This design was run with modified .lib files in place of the original ASAP7 PDK's. Gate delays, capacitances and power were changed (see the excerpt below), so these are not the results of the original ASAP7. The PDK's .lef, .gds and wire RC files are unchanged.

File: src/rtl/ahb_cmd_master.sv
// ahb_cmd_master: turns valid/ready commands into single-outstanding AHB SINGLE NONSEQ transfers,
// with a data-phase wait timeout and bounded RETRY/SPLIT re-issue.
//
// state | meaning
// IDLE  | cmd_ready high, waiting for a command
// ADDR  | address phase driven (hsel, NONSEQ) until hready
// DATA  | data phase: wait, complete, re-issue on RETRY/SPLIT, or time out
// RESP  | response held on rsp_* until rsp_ready
module ahb_cmd_master #(
  parameter int TIMEOUT   = 16,
  parameter int MAX_RETRY = 3
) (
  input  logic        hclk,
  input  logic        hresetn,
  input  logic        cmd_valid,
  output logic        cmd_ready,
  input  logic        cmd_write,
  input  logic [31:0] cmd_addr,
  input  logic [2:0]  cmd_size,
  input  logic [31:0] cmd_wdata,
  output logic        rsp_valid,
  input  logic        rsp_ready,
  output logic [31:0] rsp_rdata,
  output logic        rsp_err,
  output logic        rsp_timeout,
  output logic        hsel,
  output logic [31:0] haddr,
  output logic        hwrite,
  output logic [1:0]  htrans,
  output logic [2:0]  hsize,
  output logic [2:0]  hburst,
  output logic [31:0] hwdata,
  input  logic [31:0] hrdata,
  input  logic        hready,
  input  logic [1:0]  hresp
);

  typedef enum logic [1:0] {S_IDLE, S_ADDR, S_DATA, S_RESP} state_t;

  localparam logic [1:0] HTRANS_IDLE   = 2'b00;
  localparam logic [1:0] HTRANS_NONSEQ = 2'b10;
  localparam int WAIT_W  = (TIMEOUT < 2) ? 1 : $clog2(TIMEOUT + 1);
  localparam int RETRY_W = (MAX_RETRY < 2) ? 1 : $clog2(MAX_RETRY + 1);
  localparam logic [WAIT_W-1:0] WAIT_LOAD = WAIT_W'(TIMEOUT);

  state_t             state;
  logic [WAIT_W-1:0]  wait_left;
  logic [RETRY_W-1:0] retry_cnt;
  logic [31:0]        wdata_q;
  logic               cmd_legal;

  always_comb begin
    cmd_legal = 1'b0;
    case (cmd_size)
      3'd0:    cmd_legal = 1'b1;
      3'd1:    cmd_legal = ~cmd_addr[0];
      3'd2:    cmd_legal = (cmd_addr[1:0] == 2'b00);
      default: cmd_legal = 1'b0;
    endcase
  end

  assign hburst = 3'b000;

  always_ff @(posedge hclk or negedge hresetn) begin
    if (!hresetn) begin
      state       <= S_IDLE;
      cmd_ready   <= 1'b1;
      rsp_valid   <= 1'b0;
      rsp_rdata   <= '0;
      rsp_err     <= 1'b0;
      rsp_timeout <= 1'b0;
      hsel        <= 1'b0;
      htrans      <= HTRANS_IDLE;
      haddr       <= '0;
      hwrite      <= 1'b0;
      hsize       <= 3'b010;
      hwdata      <= '0;
      wdata_q     <= '0;
      wait_left   <= '0;
      retry_cnt   <= '0;
    end else begin
      case (state)
        S_IDLE: begin
          if (cmd_valid) begin
            cmd_ready <= 1'b0;
            retry_cnt <= '0;
            if (cmd_legal) begin
              haddr     <= cmd_addr;
              hwrite    <= cmd_write;
              hsize     <= cmd_size;
              wdata_q   <= cmd_wdata;
              hsel      <= 1'b1;
              htrans    <= HTRANS_NONSEQ;
              wait_left <= WAIT_LOAD;
              state     <= S_ADDR;
            end else begin
              // illegal size/alignment is answered without touching the bus
              rsp_valid <= 1'b1;
              rsp_err   <= 1'b1;
              rsp_rdata <= '0;
              state     <= S_RESP;
            end
          end
        end
        S_ADDR: begin
          if (hready) begin
            hsel   <= 1'b0;
            htrans <= HTRANS_IDLE;
            hwdata <= hwrite ? wdata_q : 32'h0;
            state  <= S_DATA;
          end
        end
        S_DATA: begin
          if (hresp[1]) begin
            // RETRY/SPLIT acted on in its first (hready low) cycle
            hwdata <= '0;
            if (int'(retry_cnt) < MAX_RETRY) begin
              retry_cnt <= retry_cnt + RETRY_W'(1);
              hsel      <= 1'b1;
              htrans    <= HTRANS_NONSEQ;
              wait_left <= WAIT_LOAD;
              state     <= S_ADDR;
            end else begin
              rsp_valid <= 1'b1;
              rsp_err   <= 1'b1;
              rsp_rdata <= '0;
              state     <= S_RESP;
            end
          end else if (hready) begin
            hwdata    <= '0;
            rsp_valid <= 1'b1;
            rsp_err   <= hresp[0];
            rsp_rdata <= (!hresp[0] && !hwrite) ? hrdata : 32'h0;
            state     <= S_RESP;
          end else if (TIMEOUT != 0) begin
            if (wait_left == WAIT_W'(1)) begin
              hwdata      <= '0;
              rsp_valid   <= 1'b1;
              rsp_err     <= 1'b1;
              rsp_timeout <= 1'b1;
              rsp_rdata   <= '0;
              state       <= S_RESP;
            end else begin
              wait_left <= wait_left - WAIT_W'(1);
            end
          end
        end
        S_RESP: begin
          if (rsp_ready) begin
            rsp_valid   <= 1'b0;
            rsp_err     <= 1'b0;
            rsp_timeout <= 1'b0;
            rsp_rdata   <= '0;
            cmd_ready   <= 1'b1;
            state       <= S_IDLE;
          end
        end
        default: state <= S_IDLE;
      endcase
    end
  end

endmodule

File: config.mk
export PLATFORM = asap7
export DESIGN_NAME = ahb_cmd_master
export DESIGN_NICKNAME = d
export VERILOG_FILES = /design/src/rtl/ahb_cmd_master.sv
export SDC_FILE = /design/constraint.sdc
export NUM_CORES = 1
export LEC_CHECK = 0
export BC_NLDM_LIB_FILES = /design/modified/asap7sc7p5t_AO_RVT_FF_nldm_211120.lib /design/modified/asap7sc7p5t_INVBUF_RVT_FF_nldm_220122.lib /design/modified/asap7sc7p5t_OA_RVT_FF_nldm_211120.lib /design/modified/asap7sc7p5t_SIMPLE_RVT_FF_nldm_211120.lib /design/modified/asap7sc7p5t_SEQ_RVT_FF_nldm_220123.lib
export BUFFER_PORTS_ARGS = -buffer_cell BUFx4_ASAP7_75t_R
export CORE_UTILIZATION = 57
export CORNER = BC
export DETAILED_ROUTE_END_ITERATION = 6
export PLACE_DENSITY_LB_ADDON = 0.15
export SYNTH_ARGS = -nofsm -noshare
export SYNTH_HDL_FRONTEND = slang
export SYNTH_SLANG_ARGS = --single-unit
File: constraint.sdc
# times in ps, capacitances in fF
create_clock -name hclk -period 363 [get_ports hclk]
set_input_delay 54.45 -clock hclk [delete_from_list [all_inputs] [get_ports hclk]]
set_output_delay 54.45 -clock hclk [all_outputs]
set_load 2 [all_outputs]
File: asap7_excerpts/config.mk
# Excerpt of asap7/config.mk
# The design's config.mk overrides what is set with ?=.
export DONT_USE_CELLS          = *x1p*_ASAP7* *xp*_ASAP7*
export DONT_USE_CELLS          += SDF* ICG*
export IO_PLACER_H             ?= M4
export IO_PLACER_V             ?= M5
export MIN_ROUTING_LAYER       ?= M2
export MIN_CLK_ROUTING_LAYER   ?= M4
export MAX_ROUTING_LAYER       ?= M7
File: asap7_excerpts/tech.lef
# Excerpt of asap7/lef/asap7_tech_1x_201209.lef
LAYER M2
  TYPE ROUTING ;
  DIRECTION HORIZONTAL ;
  WIDTH 0.018 ;
  PITCH 0.045 0.036 ;
END M2
LAYER M3
  TYPE ROUTING ;
  DIRECTION VERTICAL ;
  PITCH 0.036 ;
  WIDTH 0.018 ;
END M3
LAYER M4
  TYPE ROUTING ;
  DIRECTION HORIZONTAL ;
  PITCH 0.048 ;
  WIDTH 0.024 ;
END M4
LAYER M5
  TYPE ROUTING ;
  DIRECTION VERTICAL ;
  PITCH 0.048 ;
  WIDTH 0.024 ;
END M5
LAYER M6
  TYPE ROUTING ;
  DIRECTION HORIZONTAL ;
  PITCH 0.064 ;
  WIDTH 0.032 ;
END M6
LAYER M7
  TYPE ROUTING ;
  DIRECTION VERTICAL ;
  PITCH 0.064 ;
  WIDTH 0.032 ;
  TYPE ROUTING ;
  DIRECTION VERTICAL ;
END M7
# Excerpt of asap7/lef/asap7sc7p5t_28_R_1x_220121a.lef
SITE asap7sc7p5t
  CLASS CORE ;
  SIZE 0.054 BY 0.270 ;
END asap7sc7p5t
File: asap7_excerpts/setRC.tcl
# Excerpt of asap7/setRC.tcl
# kohm/um and fF/um, for estimates until the routed wires are extracted.
set_layer_rc -layer M2 -resistance 4.62311E-02 -capacitance 1.84542E-01
set_layer_rc -layer M3 -resistance 3.63251E-02 -capacitance 1.53955E-01
set_layer_rc -layer M4 -resistance 2.03083E-02 -capacitance 1.89434E-01
set_layer_rc -layer M5 -resistance 1.93005E-02 -capacitance 1.71593E-01
set_layer_rc -layer M6 -resistance 1.18619E-02 -capacitance 1.76146E-01
set_layer_rc -layer M7 -resistance 1.25311E-02 -capacitance 1.47030E-01
set_wire_rc -signal -resistance 3.23151E-02 -capacitance 1.73323E-01
set_wire_rc -clock -resistance 5.13971E-02 -capacitance 1.44549E-01
File: asap7_excerpts/modified/cells.lib
/* modified .lib: these are not the original PDK's values */
/* Excerpt of the modified library that the flow read. Cells: for some kinds of gate, the type with
   the most total area after synthesis of run 1. Some cells of the worst setup path after layout of
   run 1 are included. Some of that path's arcs have their delay table, with only the index points
   near the path's slews and loads. Where several tables fit an arc's edges, the slowest sets its
   delay; tables that set no delay on this path are left out. The other tables are samples, cut to
   their first index points. Units and nominal conditions, the same in each file, are given once.
   Everything else is left out. */
/* /design/modified/asap7sc7p5t_AO_RVT_FF_nldm_211120.lib (modified) */
library (asap7sc7p5t_AO_RVT_FF_nldm_211120) {
  delay_model : table_lookup;
  capacitive_load_unit (1,ff);
  leakage_power_unit : "1pW";
  time_unit : "1ps";
  voltage_unit : "1V";
  nom_voltage : 0.77;
  lu_table_template (delay_template_7x7_x1) {
    variable_1 : input_net_transition;
    variable_2 : total_output_net_capacitance;
  }
  power_lut_template (power_template_7x7_x1) {
    variable_1 : input_transition_time;
    variable_2 : total_output_net_capacitance;
  }
  cell (AO21x1_ASAP7_75t_R) {
    area : 0.08748;
    leakage_power () {
      value : 69.7128;
    }
    pin (Y) {
      direction : output;
      function : "(A1 * A2) + (B)";
      max_capacitance : 46.08;
      timing () {
        related_pin : "B";
        timing_sense : positive_unate;
        timing_type : combinational;
        when : "(!A1 * A2)";
        cell_rise (delay_template_7x7_x1) {
          index_1 ("10, 20");
          index_2 ("0.72, 1.44, 2.88");
          values ( \
            "9.58376, 11.2901, 14.4736", \
            "11.3022, 13.0438, 16.259" \
          );
        }
      }
      internal_power () {
        related_pin : "B";
        when : "(!A1 * !A2)";
        rise_power (power_template_7x7_x1) {
          index_1 ("5, 10, 20");
          index_2 ("0.72, 1.44");
          values ( \
            "0.0921766, 0.096513", \
            "0.0877507, 0.091319", \
            "0.0851592, 0.0883937" \
          );
        }
      }
    }
    pin (A1) {
      direction : input;
      capacitance : 0.725409;
      rise_capacitance : 0.725409;
      fall_capacitance : 0.715568;
    }
    pin (A2) {
      direction : input;
      capacitance : 0.741982;
      rise_capacitance : 0.741982;
      fall_capacitance : 0.741781;
    }
    pin (B) {
      direction : input;
      capacitance : 0.742322;
      rise_capacitance : 0.733377;
      fall_capacitance : 0.742322;
    }
  }
}
/* /design/modified/asap7sc7p5t_INVBUF_RVT_FF_nldm_220122.lib (modified) */
library (asap7sc7p5t_INVBUF_RVT_FF_nldm_211120) {
  lu_table_template (delay_template_7x7_x1) {
    variable_1 : input_net_transition;
    variable_2 : total_output_net_capacitance;
  }
  cell (BUFx2_ASAP7_75t_R) {
    area : 0.0729;
    leakage_power () {
      value : 111.333;
    }
    pin (Y) {
      direction : output;
      function : "A";
      max_capacitance : 92.16;
    }
    pin (A) {
      direction : input;
      capacitance : 0.582812;
      rise_capacitance : 0.582812;
      fall_capacitance : 0.582473;
    }
  }
  cell (BUFx3_ASAP7_75t_R) {
    area : 0.08748;
    pin (Y) {
      direction : output;
      function : "A";
      max_capacitance : 92.16;
      timing () {
        related_pin : "A";
        timing_sense : positive_unate;
        timing_type : combinational;
        cell_fall (delay_template_7x7_x1) {
          index_1 ("80, 160");
          index_2 ("23.04, 46.08");
          values ( \
            "49.8339, 68.8466", \
            "60.0982, 78.9802" \
          );
        }
      }
    }
    pin (A) {
      direction : input;
      capacitance : 0.700448;
      rise_capacitance : 0.7003;
      fall_capacitance : 0.700448;
    }
  }
  cell (INVx1_ASAP7_75t_R) {
    area : 0.04374;
    leakage_power () {
      value : 27.0714;
    }
    pin (Y) {
      direction : output;
      function : "!A";
      max_capacitance : 46.08;
      timing () {
        related_pin : "A";
        timing_sense : negative_unate;
        timing_type : combinational;
        cell_rise (delay_template_7x7_x1) {
          index_1 ("5, 10, 20");
          index_2 ("0.72, 1.44");
          values ( \
            "5.97175, 8.24243", \
            "7.67116, 10.176", \
            "10.0762, 13.4033" \
          );
        }
      }
    }
    pin (A) {
      direction : input;
      capacitance : 0.957202;
      rise_capacitance : 0.957149;
      fall_capacitance : 0.957202;
    }
  }
}
/* /design/modified/asap7sc7p5t_OA_RVT_FF_nldm_211120.lib (modified) */
library (asap7sc7p5t_OA_RVT_FF_nldm_211120) {
  lu_table_template (delay_template_7x7_x1) {
    variable_1 : input_net_transition;
    variable_2 : total_output_net_capacitance;
  }
  cell (OAI21x1_ASAP7_75t_R) {
    area : 0.11664;
    leakage_power () {
      value : 78.7542;
    }
    pin (Y) {
      direction : output;
      function : "(!A1 * !A2) + (!B)";
      max_capacitance : 46.08;
      timing () {
        related_pin : "A1";
        timing_sense : negative_unate;
        timing_type : combinational;
        cell_rise (delay_template_7x7_x1) {
          index_1 ("5, 10, 20");
          index_2 ("0.72, 1.44");
          values ( \
            "5.33687, 6.67803", \
            "6.39066, 7.71078", \
            "8.14933, 9.78215" \
          );
        }
      }
    }
    pin (A1) {
      direction : input;
      capacitance : 1.40031;
      rise_capacitance : 1.40031;
      fall_capacitance : 1.38416;
    }
    pin (A2) {
      direction : input;
      capacitance : 1.21918;
      rise_capacitance : 1.2177;
      fall_capacitance : 1.21918;
    }
    pin (B) {
      direction : input;
      capacitance : 1.55815;
      rise_capacitance : 1.55745;
      fall_capacitance : 1.55815;
    }
  }
}
/* /design/modified/asap7sc7p5t_SIMPLE_RVT_FF_nldm_211120.lib (modified) */
library (asap7sc7p5t_SIMPLE_RVT_FF_nldm_250407) {
  lu_table_template (delay_template_7x7) {
    variable_1 : input_net_transition;
    variable_2 : total_output_net_capacitance;
  }
  power_lut_template (power_template_7x7) {
    variable_1 : input_transition_time;
    variable_2 : total_output_net_capacitance;
  }
  cell (AND2x2_ASAP7_75t_R) {
    area : 0.08748;
    cell_leakage_power : 71.2838;
    leakage_power () {
      value : 71.2838;
    }
    pin (Y) {
      direction : output;
      function : "(A * B)";
      max_capacitance : 92.16;
      timing () {
        related_pin : "B";
        timing_sense : positive_unate;
        timing_type : combinational;
        cell_fall (delay_template_7x7) {
          index_1 ("80, 160");
          index_2 ("1.44, 2.88, 5.76");
          values ( \
            "21.8736, 23.7117, 26.6945", \
            "28.8971, 30.9645, 34.1309" \
          );
        }
      }
    }
    pin (A) {
      direction : input;
      capacitance : 0.554216;
      rise_capacitance : 0.554216;
      fall_capacitance : 0.543151;
    }
    pin (B) {
      direction : input;
      capacitance : 0.565471;
      rise_capacitance : 0.564616;
      fall_capacitance : 0.565471;
    }
  }
  cell (NAND2x1_ASAP7_75t_R) {
    area : 0.08748;
    cell_leakage_power : 98.5808;
    leakage_power () {
      value : 98.5808;
    }
    pin (Y) {
      direction : output;
      function : "(!A) + (!B)";
      max_capacitance : 46.08;
      timing () {
        related_pin : "B";
        timing_sense : negative_unate;
        timing_type : combinational;
        cell_rise (delay_template_7x7) {
          index_1 ("5, 10");
          index_2 ("2.88, 5.76");
          values ( \
            "12.6455, 20.5615", \
            "14.3069, 22.2784" \
          );
        }
      }
    }
    pin (A) {
      direction : input;
      capacitance : 1.07898;
      rise_capacitance : 1.07898;
      fall_capacitance : 1.04531;
    }
    pin (B) {
      direction : input;
      capacitance : 1.08055;
      rise_capacitance : 1.07894;
      fall_capacitance : 1.08055;
    }
  }
  cell (NOR2x1_ASAP7_75t_R) {
    area : 0.08748;
    cell_leakage_power : 43.5793;
    leakage_power () {
      value : 43.5793;
    }
    pin (Y) {
      direction : output;
      function : "(!A * !B)";
      max_capacitance : 46.08;
      timing () {
        related_pin : "B";
        timing_sense : negative_unate;
        timing_type : combinational;
        cell_rise (delay_template_7x7) {
          index_1 ("40, 80, 160");
          index_2 ("0.72, 1.44");
          values ( \
            "9.53454, 12.5378", \
            "12.1113, 16.0433", \
            "15.5892, 20.6949" \
          );
        }
      }
      internal_power () {
        related_pin : "B";
        rise_power (power_template_7x7) {
          index_1 ("5, 10");
          index_2 ("0.72, 1.44, 2.88");
          values ( \
            "0.402116, 0.411409, 0.418883", \
            "0.391784, 0.399491, 0.409647" \
          );
        }
      }
    }
    pin (A) {
      direction : input;
      capacitance : 1.03497;
      rise_capacitance : 1.00011;
      fall_capacitance : 1.03497;
    }
    pin (B) {
      direction : input;
      capacitance : 1.04898;
      rise_capacitance : 1.04898;
      fall_capacitance : 1.04712;
    }
  }
  cell (OR3x1_ASAP7_75t_R) {
    area : 0.08748;
    cell_leakage_power : 79.3593;
    leakage_power () {
      value : 79.3593;
    }
    pin (Y) {
      direction : output;
      function : "(A) + (B) + (C)";
      max_capacitance : 46.08;
      timing () {
        related_pin : "A";
        timing_sense : positive_unate;
        timing_type : combinational;
        cell_rise (delay_template_7x7) {
          index_1 ("5, 10");
          index_2 ("0.72, 1.44");
          values ( \
            "8.68741, 10.4975", \
            "9.91121, 11.7236" \
          );
        }
      }
    }
    pin (A) {
      direction : input;
      capacitance : 0.653695;
      rise_capacitance : 0.653695;
      fall_capacitance : 0.652467;
    }
    pin (B) {
      direction : input;
      capacitance : 0.613187;
      rise_capacitance : 0.60146;
      fall_capacitance : 0.613187;
    }
    pin (C) {
      direction : input;
      capacitance : 0.646268;
      rise_capacitance : 0.633163;
      fall_capacitance : 0.646268;
    }
  }
  cell (TIEHIx1_ASAP7_75t_R) {
    area : 0.04374;
    cell_leakage_power : 1.05511;
    leakage_power () {
      value : 1.05511;
    }
    pin (H) {
      direction : output;
      function : "1";
    }
  }
}
/* /design/modified/asap7sc7p5t_SEQ_RVT_FF_nldm_220123.lib (modified) */
library (asap7sc7p5t_SEQ_RVT_FF_nldm_220123) {
  lu_table_template (delay_template_7x7) {
    variable_1 : input_net_transition;
    variable_2 : total_output_net_capacitance;
  }
  power_lut_template (passive_power_template_7x1) {
    variable_1 : input_transition_time;
  }
  cell (DFFASRHQNx1_ASAP7_75t_R) {
    area : 0.37908;
    leakage_power () {
      value : 183.044;
    }
    pin (QN) {
      direction : output;
      function : "IQN";
      max_capacitance : 46.08;
      timing () {
        related_pin : "CLK";
        timing_sense : non_unate;
        timing_type : rising_edge;
        cell_fall (delay_template_7x7) {
          index_1 ("10, 20, 40");
          index_2 ("5.76, 11.52, 23.04");
          values ( \
            "66.0344, 83.7445, 115.333", \
            "69.2322, 86.9393, 118.521", \
            "73.958, 91.6758, 123.297" \
          );
        }
      }
    }
    pin (CLK) {
      direction : input;
      capacitance : 0.659129;
      rise_capacitance : 0.659129;
      fall_capacitance : 0.658875;
      internal_power () {
        when : "(!D * !RESETN * !SETN * !QN)";
        rise_power (passive_power_template_7x1) {
          index_1 ("5, 10, 20");
          values ( \
            "0.28767, 0.283508, 0.279476" \
          );
        }
      }
    }
    pin (D) {
      direction : input;
      capacitance : 0.816692;
      rise_capacitance : 0.816692;
      fall_capacitance : 0.812869;
    }
    pin (RESETN) {
      direction : input;
      capacitance : 1.05181;
      rise_capacitance : 1.05181;
      fall_capacitance : 1.0484;
    }
    pin (SETN) {
      direction : input;
      capacitance : 1.52544;
      rise_capacitance : 1.52236;
      fall_capacitance : 1.52544;
    }
    ff (IQN,IQNN) {
      clear : "!SETN";
      clocked_on : "CLK";
      next_state : "!D";
      preset : "!RESETN";
    }
  }
}
(results with the modified .lib)
**After elaboration in Yosys (flattened, before gate mapping)**

Index checks and enable logic that the tools add are counted.

- Register bits: 148
- Input port bits: 107

- Add/sub/neg operators: 2
- $lt $le $gt $ge: 1
- Eq/ne operators: 21
- Mux-type cells: 64
- Bitwise gates (word level): 1
- Reductions and logical operators: 21

Operator list:

| kind | count |
|---|---|
| $mux W32 | 12 |
| $pmux W32 S3 | 1 |
| $pmux W32 S2 | 1 |
| $mux W2 | 16 |
| $mux W5 | 6 |
| $ne A2 B2 Y1 const B | 10 |
| $mux W1 | 18 |
| $reduce_and A6 Y1 | 3 |
| $ne A3 B3 Y1 const B | 4 |
| $pmux W1 S3 | 4 |
| $pmux W5 S2 | 1 |
| $reduce_and A3 Y1 | 3 |
| $pmux W2 S4 | 1 |
| $reduce_and A4 Y1 | 2 |
| $reduce_bool A2 Y1 | 4 |
| $pmux W2 S3 | 1 |
| $reduce_bool A3 Y1 | 2 |
| $eq A5 B1 Y1 const B | 1 |
| $reduce_and A5 Y1 | 1 |
| $sub A5 B1 Y5 const B | 1 |
| $eq A2 B2 Y1 const B | 2 |
| $logic_not A2 Y1 | 2 |
| $ne A4 B4 Y1 const B | 1 |
| $pmux W1 S2 | 2 |
| 10 further kinds | 11 |

**Longest topological paths before layout**

Gate-level depths: netlist of run 1.

- Depth after elaboration: 6
- Depth in mapped cells: 8

**Least setup slack after synthesis of run 1**

No wires, ideal clock.

- Path type: reg2reg
- From: reg state[0]
- To: reg rsp_rdata[0]
- Library setup time: 16.7 ps
- Arrival: 180.3 ps
- Setup slack: 166.0 ps
- Cell stages (with the launch flop): 6
- Path buffers: 2
- Cells stage by stage: DFFASRHQNx1 BUFx2 AND3x1 AND4x1 BUFx2 AO22x2

- Cells in the longest elaborated chain, start to end: 3

Ends and longest elaborated chain:

| element | RTL line | text |
|---|---|---|
| start, declared | 46 | `state_t state;` |
| start signal, assigned | 66 | `state <= S_IDLE;` |
| start signal, assigned | 95 | `state <= S_ADDR;` |
| start signal, assigned | 101 | `state <= S_RESP;` |
| $eq A2 B2 Y1 / $logic_not A2 Y1 (equally long branches) | 82 | `case (state)` |
| $ne A4 B4 Y1 (no source line), or another cell as far along | - |  |
| $reduce_and A6 Y1 (no source line) | - |  |
| end signal, assigned | 133 | `rsp_rdata <= (!hresp[0] && !hwrite) ? hrdata : 32'h0;` |
| end, declared | 23 | `output logic [31:0] rsp_rdata,` |

Parallel ways exist; a longest one is shown, timed or not.
A chain may end at the register's enable or synchronous reset.

**Final worst setup path of run 1**

- From: reg state[1]
- To: reg wdata_q[25]

- Cells in the longest elaborated chain, start to end: 2

Ends and longest elaborated chain:

| element | RTL line | text |
|---|---|---|
| $logic_not A2 Y1 | 82 |  |
| $reduce_and A3 Y1 (no source line) | - |  |
| end signal, assigned | 91 | `wdata_q <= cmd_wdata;` |
| end, declared | 49 | `logic [31:0] wdata_q;` |

No other way between the ends.

**The excerpt's cells in the synthesized netlist of run 1**

Cells by type:

| cell | count | total area (um^2) |
|---|---|---|
| DFFASRHQNx1 | 146 | 55.346 |
| AO21x1 | 79 | 6.911 |
| NOR2x1 | 68 | 5.949 |
| INVx1 | 119 | 5.205 |
| OAI21x1 | 34 | 3.966 |
| OR3x1 | 41 | 3.587 |
| BUFx2 | 24 | 1.750 |
| AND2x2 | 8 | 0.700 |
| BUFx3 | 8 | 0.700 |
| NAND2x1 | 8 | 0.700 |
| TIEHIx1 | 1 | 0.044 |
| types not in the excerpt (21) | 78 | 9.900 |
| all cells | 614 | 94.755 |

**Slew, load and delay along the final worst setup path of run 1**

Extracted parasitics: loads include the wires, and delays are computed at the effective capacitance, not at the whole load.

- Path type: reg2reg
- Launch clock arrival: 69.6 ps

Arc by arc:

| cell | timing arc | edge in and out | wire delay to the input (ps) | input transition (ps) | output load (fF) | arc delay (ps) |
|---|---|---|---|---|---|---|
| DFFASRHQNx1 | CLK to QN | rise to fall | 0.0 | 15.7 | 15.45 | 95.8 |
| AND2x2 | B to Y | fall to fall | 0.9 | 102.4 | 1.88 | 24.4 |
| NAND2x1 | B to Y | fall to rise | 0.1 | 8.1 | 2.97 | 13.8 |
| NOR2x2 | B to Y | rise to fall | 0.2 | 24.1 | 32.91 | 35.1 |
| BUFx3 | A to Y | fall to fall | 11.2 | 87.7 | 28.20 | 48.6 |
| NOR2x1 | B to Y | fall to rise | 12.4 | 70.9 | 0.83 | 12.0 |
| AO21x1 | B to Y | rise to rise | 0.1 | 15.9 | 0.89 | 11.0 |

- Arrival: 335.3 ps
- Required time: 413.0 ps
- Setup slack: 77.7 ps

(results with the modified .lib)
==> flow_summary.json, run 1 <==
{
  "period_needed_ps": 285,
  "synth_xor_area_share_pct": 0,
  "place_inst": 1038,
  "cap_violations": 0,
  "critPathArrivalTime_ps": 335,
  "netlist-cell-type-count": 32,
  "grt_use_total_pct": 11.7,
  "clock_latency_ps": 70,
  "yosys.area_share.simple_pct": 13.1,
  "dieArea_um2": 222,
  "core_um2": 163,
  "period_share_pct": 78.6,
  "switching_share_pct": 41.5,
  "yosys.area.top_type": "DFFASRHQNx1",
  "synthAdderAreaFrac_pct": 0,
  "clock_sinks": 146,
  "wl_m2_um": 682,
  "dr_wl_m3_um": 1120,
  "worst_slack_ps": 77.7,
  "finalSetupTns_ps": 0,
  "rr_worst_depth": 6,
  "outcome": "completed",
  "antenna_cells": 0,
  "power_mw": 2.78,
  "syn_avg_cell_area_um2": 0.154,
  "p_switching_mw": 1.15,
  "worst_slew_pin_slew_ps": 181,
  "netlist_top_cells_area": "DFFASRHQNx1, AO21x1, NOR2x1",
  "min_path_type": "in -> async",
  "gp_congestion": 0.583,
  "yosys_warnings": 1,
  "first_pass_iters": 4,
  "synthCells": 614,
  "synth-seq-cells": 146,
  "final_cell_mix": "BUFx4, DFFASRHQNx1, TIEHIx1",
  "synth-compound-area-share_pct": 19.1,
  "dpl.hpwl_um": 1540,
  "drive_above_1_share_pct": 37.6,
  "endpoint_kind": "flop",
  "grt_pass1_vias": 6919,
  "relSlewSlack_pct": 43.4,
  "finalHoldViolCount": 0,
  "wl_per_cell_um": 1.87,
  "finalClockSkew_ps": 6.89,
  "drc_errors": 0,
  "finalMaxSlewViolations": 0,
  "cts_buffer_depth": 2,
  "leakage_nw": 71.7,
  "rsz0062_at_grt": "false",
  "layout_commonest_cell": "BUFx4",
  "dr_wl_m4_um": 268,
  "start_util_pct": 58.1,
  "cts_root_buf": "BUFx4",
  "start_kind": "flop",
  "overflow": 0,
  "die_h_um": 14.9,
  "antenna_left": 0,
  "setup_viol": 0,
  "intPower_mw": 1.63,
  "pre_cts_ws_ps": 92.2,
  "io_pins": 217,
  "drt_wl_total_um": 2190,
  "cp_max_fo": 32,
  "power_frac_comb_pct": 40.9,
  "post-cts-setup-buffers": 0,
  "irDropWorstVdd_mv": 6.87,
  "yosys.area.top_type_share_pct": 58.4,
  "vias_per_cell": 6.31,
  "grt_max_degree": 54,
  "final_cell_count_no_fill": 1170,
  "via_count": 7387,
  "grt_pass1_wl_um": 3370,
  "port_buffers": 212,
  "drtIter0Drc": 288,
  "clkTransAtPathRegs_ps": 16,
  "cts_buffers": 17,
  "fmax_mhz": 3500,
  "cts_tree": "built",
  "regToRegEndpoint": "wdata_q[25]",
  "r2r-start": "state[1]",
  "power.share.clock_pct": 24.5,
  "powerDensity_nw_per_um2": 20200,
  "htree_levels": 4,
  "final_nets": 1170,
  "rows": 47,
  "synth_comb_area_leader": "compound AO/OA/AOI/OAI gates",
  "syn2layout_area_growth_pct": 44.8,
  "cp.required_ps": 413,
  "die_x_um": 14.9,
  "syn_area_um2": 94.8,
  "rrSetupSlack_ps": 78,
  "ys_seq_area_share_pct": 58.4,
  "worstSetupPathType": "reg -> reg",
  "seq_power_share_pct": 34.7
}
-- synthesized netlist by cell type --
master and n:
DFFASRHQNx1 146, INVx1 119, AO21x1 79, NOR2x1 68
OR3x1 41, OAI21x1 34, AO22x2 31, BUFx2 24
AND2x2 8, BUFx3 8, NAND2x1 8, AND3x1 7
OA21x2 6, AO221x1 5, AND4x1 4, BUFx6f 4
BUFx4f 3, AO22x1 2, AOI21x1 2, INVx2 2
OAI22x1 2, AND5x1 1, AO221x2 1, AOI211x1 1
AOI22x1 1, INVx4 1, NOR2x2 1, OA211x2 1
OR2x2 1, OR4x1 1, TIEHIx1 1, TIELOx1 1
-- what timing repair did --
action / CTS / global route
gates resized for setup: 0 / 0
setup endpoints to repair: 0 / 0
endpoints found under the hold margin: 54 / 49
hold buffers: 54 / 46
-- critical path, stage by stage (launching register included) --
cell,delay [ps]
DFFASRHQNx1,96
AND2x2,24
NAND2x1,14
NOR2x2,35
BUFx3,49
NOR2x1,12
AO21x1,11
-- power groups by stage --
stage / Sequential [mW] / Clock (mW) / Combinational [mW]
global placement: 0.966 / 0 / 1.08
floorplan: 0.939 / 0 / 0.814
finish: 0.963 / 0.680 / 1.14
global route: 0.976 / 0.702 / 1.19
CTS: 0.961 / 0.681 / 1.12
detailed placement: 0.970 / 0 / 1.11
-- cell type report --
type                       count  area (µm²)
sequential                   146        55.3
multi-input combinational    305        30.5
inverter                     122        5.41
clock inverter                10        1.33
clock buffer                  22        5.26
tie                          150        6.56
fill                         652        25.9
timing repair buffer         321        30.0
tap                           94        2.74
-- worst max-delay path by stage --
stage | startpoint | to | slack, ps | depth (start not counted)
final | state[1] | wdata_q[25] | 78 | 6
after global routing | state[1] | rsp_rdata[28] | 72 | 5
after CTS | state[1] | rsp_rdata[4] | 87 | 5
after detailed placement | state[1] | rsp_rdata[4] | 92 | 5
after global placement | state[1] | rsp_rdata[2] | 99 | 5
after floorplan | state[0] | rsp_rdata[0] | 166 | 5
-- cell families (layout without fill, tap and decap cells) --
kind of cell	Yosys count	in the layout
AO/OA/AOI/OAI	165	165
buffers and inverters	161	475
flip-flops	146	146
other	2	150
AND/OR/NAND/NOR	140	140
-- per-layer routing --
metal,global-route usage (%),part of all wire [%],vias to the layer above
M7,0,0,-
M6,0,0,0
M5,4.42,5.3,2
M4,5.61,12,132
M3,23.3,51,597
M2,24.5,31,3942
M1,-,-,2714
-- flip-flops by register name (all words and copies together), names as in the netlist --
register / flops
cmd_ready: 1
haddr: 32
hsize: 3
htrans: 1
hwdata: 32
hwrite: 1
retry_cnt: 2
rsp_err: 1
rsp_rdata: 32
rsp_timeout: 1
rsp_valid: 1
state: 2
wait_left: 5
wdata_q: 32
-- per-stage QoR --
step           instance area (µm²)  utilization (%)  hold WS [ps]
3_3_place_gp                   123             75.5          41.9
5_1_grt                        137             84.1          3.65
3_5_place_dp                   123             75.6          42.3
4_1_cts                        134             82.1       0.00692
2_1_floorplan                  101                -          25.0
6_report                       137             84.1          4.25
(Power assumes the default switching activity.)
==> run 2, diff against run 1 <==
--- a/config.mk
+++ b/config.mk
@@ -7,7 +7,7 @@
 export LEC_CHECK = 0
 export BC_NLDM_LIB_FILES = /design/modified/asap7sc7p5t_AO_RVT_FF_nldm_211120.lib /design/modified/asap7sc7p5t_INVBUF_RVT_FF_nldm_220122.lib /design/modified/asap7sc7p5t_OA_RVT_FF_nldm_211120.lib /design/modified/asap7sc7p5t_SIMPLE_RVT_FF_nldm_211120.lib /design/modified/asap7sc7p5t_SEQ_RVT_FF_nldm_220123.lib
 export BUFFER_PORTS_ARGS = -buffer_cell BUFx4_ASAP7_75t_R
-export CORE_UTILIZATION = 57
+export CORE_UTILIZATION = 48
 export CORNER = BC
 export DETAILED_ROUTE_END_ITERATION = 6
 export PLACE_DENSITY_LB_ADDON = 0.15
==> constraint.sdc (replaced) <==
# times in ps, capacitances in fF
create_clock -name hclk -period 252 [get_ports hclk]
set_input_delay 37.8 -clock hclk [delete_from_list [all_inputs] [get_ports hclk]]
set_output_delay 37.8 -clock hclk [all_outputs]
set_load 2 [all_outputs]
(results with the modified .lib)
==> run 2 against run 1 <==
Net effect:
- maximum frequency grew 25%
- final area grew 5.9%
- via count increased by 3.7%
- clock power up 31%
- largest cell class unchanged
- sequential cell count unchanged
- setup slack got worse by 54 ps
- combinational power up 48%
- routed wire length down 0.59%
- global-route usage decreased by 1.1 points
==> flow_summary.json, run 2 (synthesis gave the netlist of run 1 again) <==
{
  "outcome": "completed",
  "clock_sinks": 146,
  "finalMaxSlewViolations": 0,
  "core_um2": 193,
  "via_count": 7659,
  "final_cell_count_no_fill": 1291,
  "finalClockSkew_ps": 4.94,
  "cp_max_fo": 32,
  "irDropWorstVdd_mv": 9.39,
  "endpoint_kind": "flop",
  "power.share.clock_pct": 22.5,
  "intPower_mw": 2.30,
  "fillCellCount": 878,
  "gp_congestion": 0.548,
  "dpl.hpwl_um": 1470,
  "period_needed_ps": 229,
  "powerDensity_nw_per_um2": 27200,
  "port_buffers": 212,
  "rsz0062_at_grt": "false",
  "dr_wl_m3_um": 1050,
  "cts_root_buf": "BUFx4",
  "start_util_pct": 49.2,
  "worst_slew_pin_slew_ps": 173,
  "grt_pass1_wl_um": 3610,
  "die_h_um": 16.1,
  "wl_m2_um": 778,
  "drt_wl_total_um": 2170,
  "power_frac_comb_pct": 42.8,
  "overflow": 0,
  "dieArea_um2": 258,
  "htree_levels": 4,
  "start_kind": "flop",
  "first_pass_iters": 4,
  "seq_power_share_pct": 34.7,
  "drtIter0Drc": 244,
  "drive_above_1_share_pct": 43.6,
  "cp.required_ps": 302,
  "cts_buffers": 17,
  "relSlewSlack_pct": 46.0,
  "worstSetupPathType": "reg -> reg",
  "syn2layout_area_growth_pct": 53.3,
  "leakage_nw": 78.6,
  "switching_share_pct": 41.8,
  "io_pins": 217,
  "clock_latency_ps": 68,
  "fmax_mhz": 4370,
  "period_share_pct": 90.8,
  "finalHoldViolCount": 0,
  "place_inst": 1057,
  "finalSetupTns_ps": 0,
  "antenna_cells": 0,
  "final_cell_mix": "BUFx4, BUFx2, DFFASRHQNx1, TIEHIx1, INVx1",
  "rrSetupSlack_ps": 23,
  "final_nets": 1284,
  "critPathArrivalTime_ps": 279,
  "cts_tree": "built",
  "wl_per_cell_um": 1.68,
  "cts_buffer_depth": 2,
  "grt_use_total_pct": 10.6,
  "p_switching_mw": 1.65,
  "clkTransAtPathRegs_ps": 16,
  "setup_viol": 0,
  "dr_wl_m4_um": 234,
  "drc_errors": 0,
  "antenna_left": 0,
  "layout_commonest_cell": "BUFx4",
  "grt_pass1_vias": 7456,
  "grt_max_degree": 54,
  "cap_violations": 0,
  "min_path_type": "in -> async",
  "rows": 51,
  "vias_per_cell": 5.93,
  "die_x_um": 16.1
}
## run 2: cell count changes in the layout (fill, tap and decap cells not counted), moves of 2 or more
cell | before | now
INVx4 | 7 | 5
BUFx2 | 100 | 203
BUFx3 | 5 | 11
INVx6 | 0 | 2
CKINVDCx5p33 | 2 | 0
BUFx6f | 4 | 11
## run 2: per-stage QoR
stage | cell area, µm² | utilization [%] | setup slack (ps) | total power, mW | hold slack, ps
6_report | 145 | 75.4 | 23.2 | 3.95 | 3.92
5_1_grt | 145 | 75.4 | 16.6 | 4.09 | 1.57
4_1_cts | 145 | 75.4 | 28.5 | 3.96 | 2.25
3_5_place_dp | 125 | 64.9 | 32.5 | 3.01 | 42.2
3_3_place_gp | 125 | 64.9 | 34.8 | 2.99 | 42.0
2_1_floorplan | 101 | - | 55.0 | 2.53 | 8.40
## run 2: final timing paths
| kind | startpoint | endpoint | cells after the start |
|---|---|---|---|
| min in group hclk | cmd_valid | retry_cnt[0] | 4 |
| min reg2reg | hwdata[16] | hwdata[16] | 1 |
| max in group asynchronous | hresetn | rsp_rdata[21] | 4 |
| min | hresetn | haddr[14] | 3 |
| max reg2reg | state[0] | rsp_rdata[28] | 5 |
| max | state[0] | rsp_rdata[28] | 5 |
## run 2: layer usage
layer	vias to the layer above	share of wire (%)	global-route usage, %
M1	2941	-	-
M2	4091	36	23.8
M3	504	48	20.7
M4	123	11	4.31
M5	0	4.8	3.67
M6	0	0	0
M7	-	0	0
## run 2: power by group through the flow
stage | Sequential [mW] | Combinational, mW | Clock, mW
2_1_floorplan | 1.35 | 1.17 | 0
3_3_place_gp | 1.38 | 1.61 | 0
3_5_place_dp | 1.38 | 1.62 | 0
4_1_cts | 1.37 | 1.69 | 0.898
5_1_grt | 1.39 | 1.77 | 0.921
6_report | 1.37 | 1.69 | 0.891
## run 2: final cells by class
| class | instances | area (µm²) | share of cell area, % |
|---|---|---|---|
| multi-input cells | 305 | 30.5 | 21.0 |
| clock buffers | 22 | 4.62 | 3.18 |
| flip-flops and latches | 146 | 55.3 | 38.1 |
| well taps | 102 | 2.97 | 2.05 |
| tie cells | 150 | 6.56 | 4.52 |
| repair buffers | 435 | 39.1 | 26.9 |
| clock inverters | 9 | 0.802 | 0.552 |
| inverters | 122 | 5.41 | 3.72 |
## run 2: repair_timing
| action | CTS | global route |
|---|---|---|
| gates resized for setup | 0 | 0 |
| endpoints found under the setup margin | 0 | 0 |
| endpoints found under the hold margin | 132 | 6 |
| setup buffers | 0 | 0 |
| hold buffers | 202 | 1 |
## run 2: critical path: stages, from the launching register on
cell	delay [ps]
DFFASRHQNx1	74
INVx4	23
AO21x1	15
AO22x2	21
AO221x2	41
AO22x2	25
==> run 3, diff against run 2 <==
==> constraint.sdc (replaced) <==
# times in ps, capacitances in fF
create_clock -name hclk -period 252 [get_ports hclk]
set_input_delay 75.6 -clock hclk [delete_from_list [all_inputs] [get_ports hclk]]
set_output_delay 75.6 -clock hclk [all_outputs]
set_load 2 [all_outputs]
(results with the modified .lib)
==> run 3 against run 2 <==
Net effect:
- count of clock-buffer cells in the layout is 2 higher
- via count is 13% lower
- register-to-register slack better by 8 ps
- cell count is 14% lower
- critical path type is now reg -> out
- largest cell class unchanged
==> flow_summary.json, run 3 (synthesis gave the netlist of run 1 again) <==
{
  "overflow": 0,
  "gp_congestion": 0.554,
  "clock_sinks": 146,
  "die_h_um": 16.1,
  "final_cell_count_no_fill": 1104,
  "r2r-start": "state[1]",
  "worst_slew_pin_slew_ps": 122,
  "start_kind": "flop",
  "via_count": 6654,
  "rsz0062_at_grt": "false",
  "endpoint_kind": "output port",
  "critPathArrivalTime_ps": 168,
  "die_x_um": 16.1,
  "wl_per_cell_um": 1.82,
  "start_util_pct": 49.2,
  "finalClockSkew_ps": 5.18,
  "io_pins": 217,
  "dpl.hpwl_um": 1560,
  "startpoint": "hwrite",
  "clkTransAtPathRegs_ps": 17,
  "fmax_mhz": 4110,
  "cts_buffer_depth": 2,
  "cap_violations": 0,
  "syn2layout_area_growth_pct": 39.5,
  "worstSetupPathType": "reg -> out",
  "first_pass_iters": 4,
  "final_core_util_pct": 68.7,
  "relSlewSlack_pct": 61.8,
  "cp_slowest_stage_delay_ps": 64,
  "place_inst": 1072,
  "power_mw": 3.96,
  "setup_viol": 0,
  "finalMaxSlewViolations": 0,
  "core_um2": 193,
  "dieArea_um2": 258,
  "period_share_pct": 96.6,
  "final_cell_mix": "BUFx4, DFFASRHQNx1, TIEHIx1",
  "cts_root_buf": "BUFx4",
  "irDropWorstVdd_mv": 8.65,
  "regArea_um2": 55.3,
  "powerDensity_nw_per_um2": 30000,
  "final_nets": 1096,
  "cp_max_fo": 4,
  "drive_above_1_share_pct": 33.0,
  "min_path_type": "in -> async",
  "cts_tree": "built",
  "outcome": "completed",
  "drc_errors": 0,
  "cp_slowest_cell": "DFFASRHQNx1",
  "rows": 51,
  "leakage_nw": 69.4,
  "finalSetupTns_ps": 0,
  "holdBufCountCts": 0,
  "grt_max_degree": 44,
  "grt_pass1_wl_um": 3230,
  "grt_pass1_vias": 6535,
  "fillCellCount": 1040,
  "clock_latency_ps": 68,
  "cp.required_ps": 176,
  "port_buffers": 212,
  "htree_levels": 4,
  "vias_per_cell": 6.03,
  "drt_wl_total_um": 2010,
  "layout_commonest_cell": "BUFx4",
  "whs_ps": 20.1,
  "drtIter0Drc": 141,
  "finalHoldViolCount": 0,
  "antenna_left": 0,
  "antenna_cells": 0,
  "post-cts-setup-buffers": 0,
  "period_needed_ps": 243,
  "crit_chain": "INVx1 -> BUFx4",
  "grt_use_total_pct": 9.73,
  "cts_resized": 0,
  "multi_input_area_um2": 30.5,
  "cts_buffers": 17
}
run 3: cell types whose count changed in the layout (fill, tap and decap cells not counted), sizes merged:
| cell | previous run | this run |
|---|---|---|
| BUF | 457 | 271 |
| INV | 131 | 130 |
run 3: path summary, 6_finish.rpt:
| kind | end | slack, ps | cells past startpoint |
|---|---|---|---|
| min in group hclk | rsp_rdata[3] | 21 | 2 |
| worst max register to register | wdata_q[3] | 31 | 7 |
| worst min register to register | hwdata[17] | 42 | 1 |
| max in group asynchronous | wdata_q[24] | 141 | 2 |
| worst max-delay path | hwrite | 9 | 2 |
| worst min-delay path | haddr[14] | 20 | 1 |
run 3: critical path: cells and delay by family, from the launching register on:
family                 cells  cell delay (ps)
buffers and inverters      2               36
DFF                        1               64
run 3: stage by stage:
stage          setup slack (ps)  cell area, µm²
2_1_floorplan              47.8             101
3_3_place_gp               17.4             126
3_5_place_dp               15.6             126
4_1_cts                    7.81             132
5_1_grt                    2.39             132
6_report                   8.53             132
run 3: routing by layer:
layer	share of wire (%)	routed length, µm	vias up	track usage, %
M6	0	0	0	0
M5	6.0	120	0	4.07
M4	11	222	125	4.79
M3	47	947	437	18.3
M7	0	0	-	0
M2	36	723	3526	21.2
M1	-	-	2566	-
run 3: power breakdown:
part           internal, mW  switching, mW  total, mW  leakage, nW
clock                 0.498          0.434      0.931         6.85
combinational         0.758          0.898       1.66         46.9
sequential             1.09          0.289       1.38         15.7
total                  2.34           1.62       3.96         69.4
run 3: area by class of cell:
type	instances	share of cell area, %
Clock buffer	24	3.94
Clock inverter	8	0.507
Inverter	122	4.09
Multi-Input combinational cell	305	23.1
Sequential cell	146	41.9
Tap cell	102	2.25
Tie cell	150	4.96
Timing Repair Buffer	247	19.3
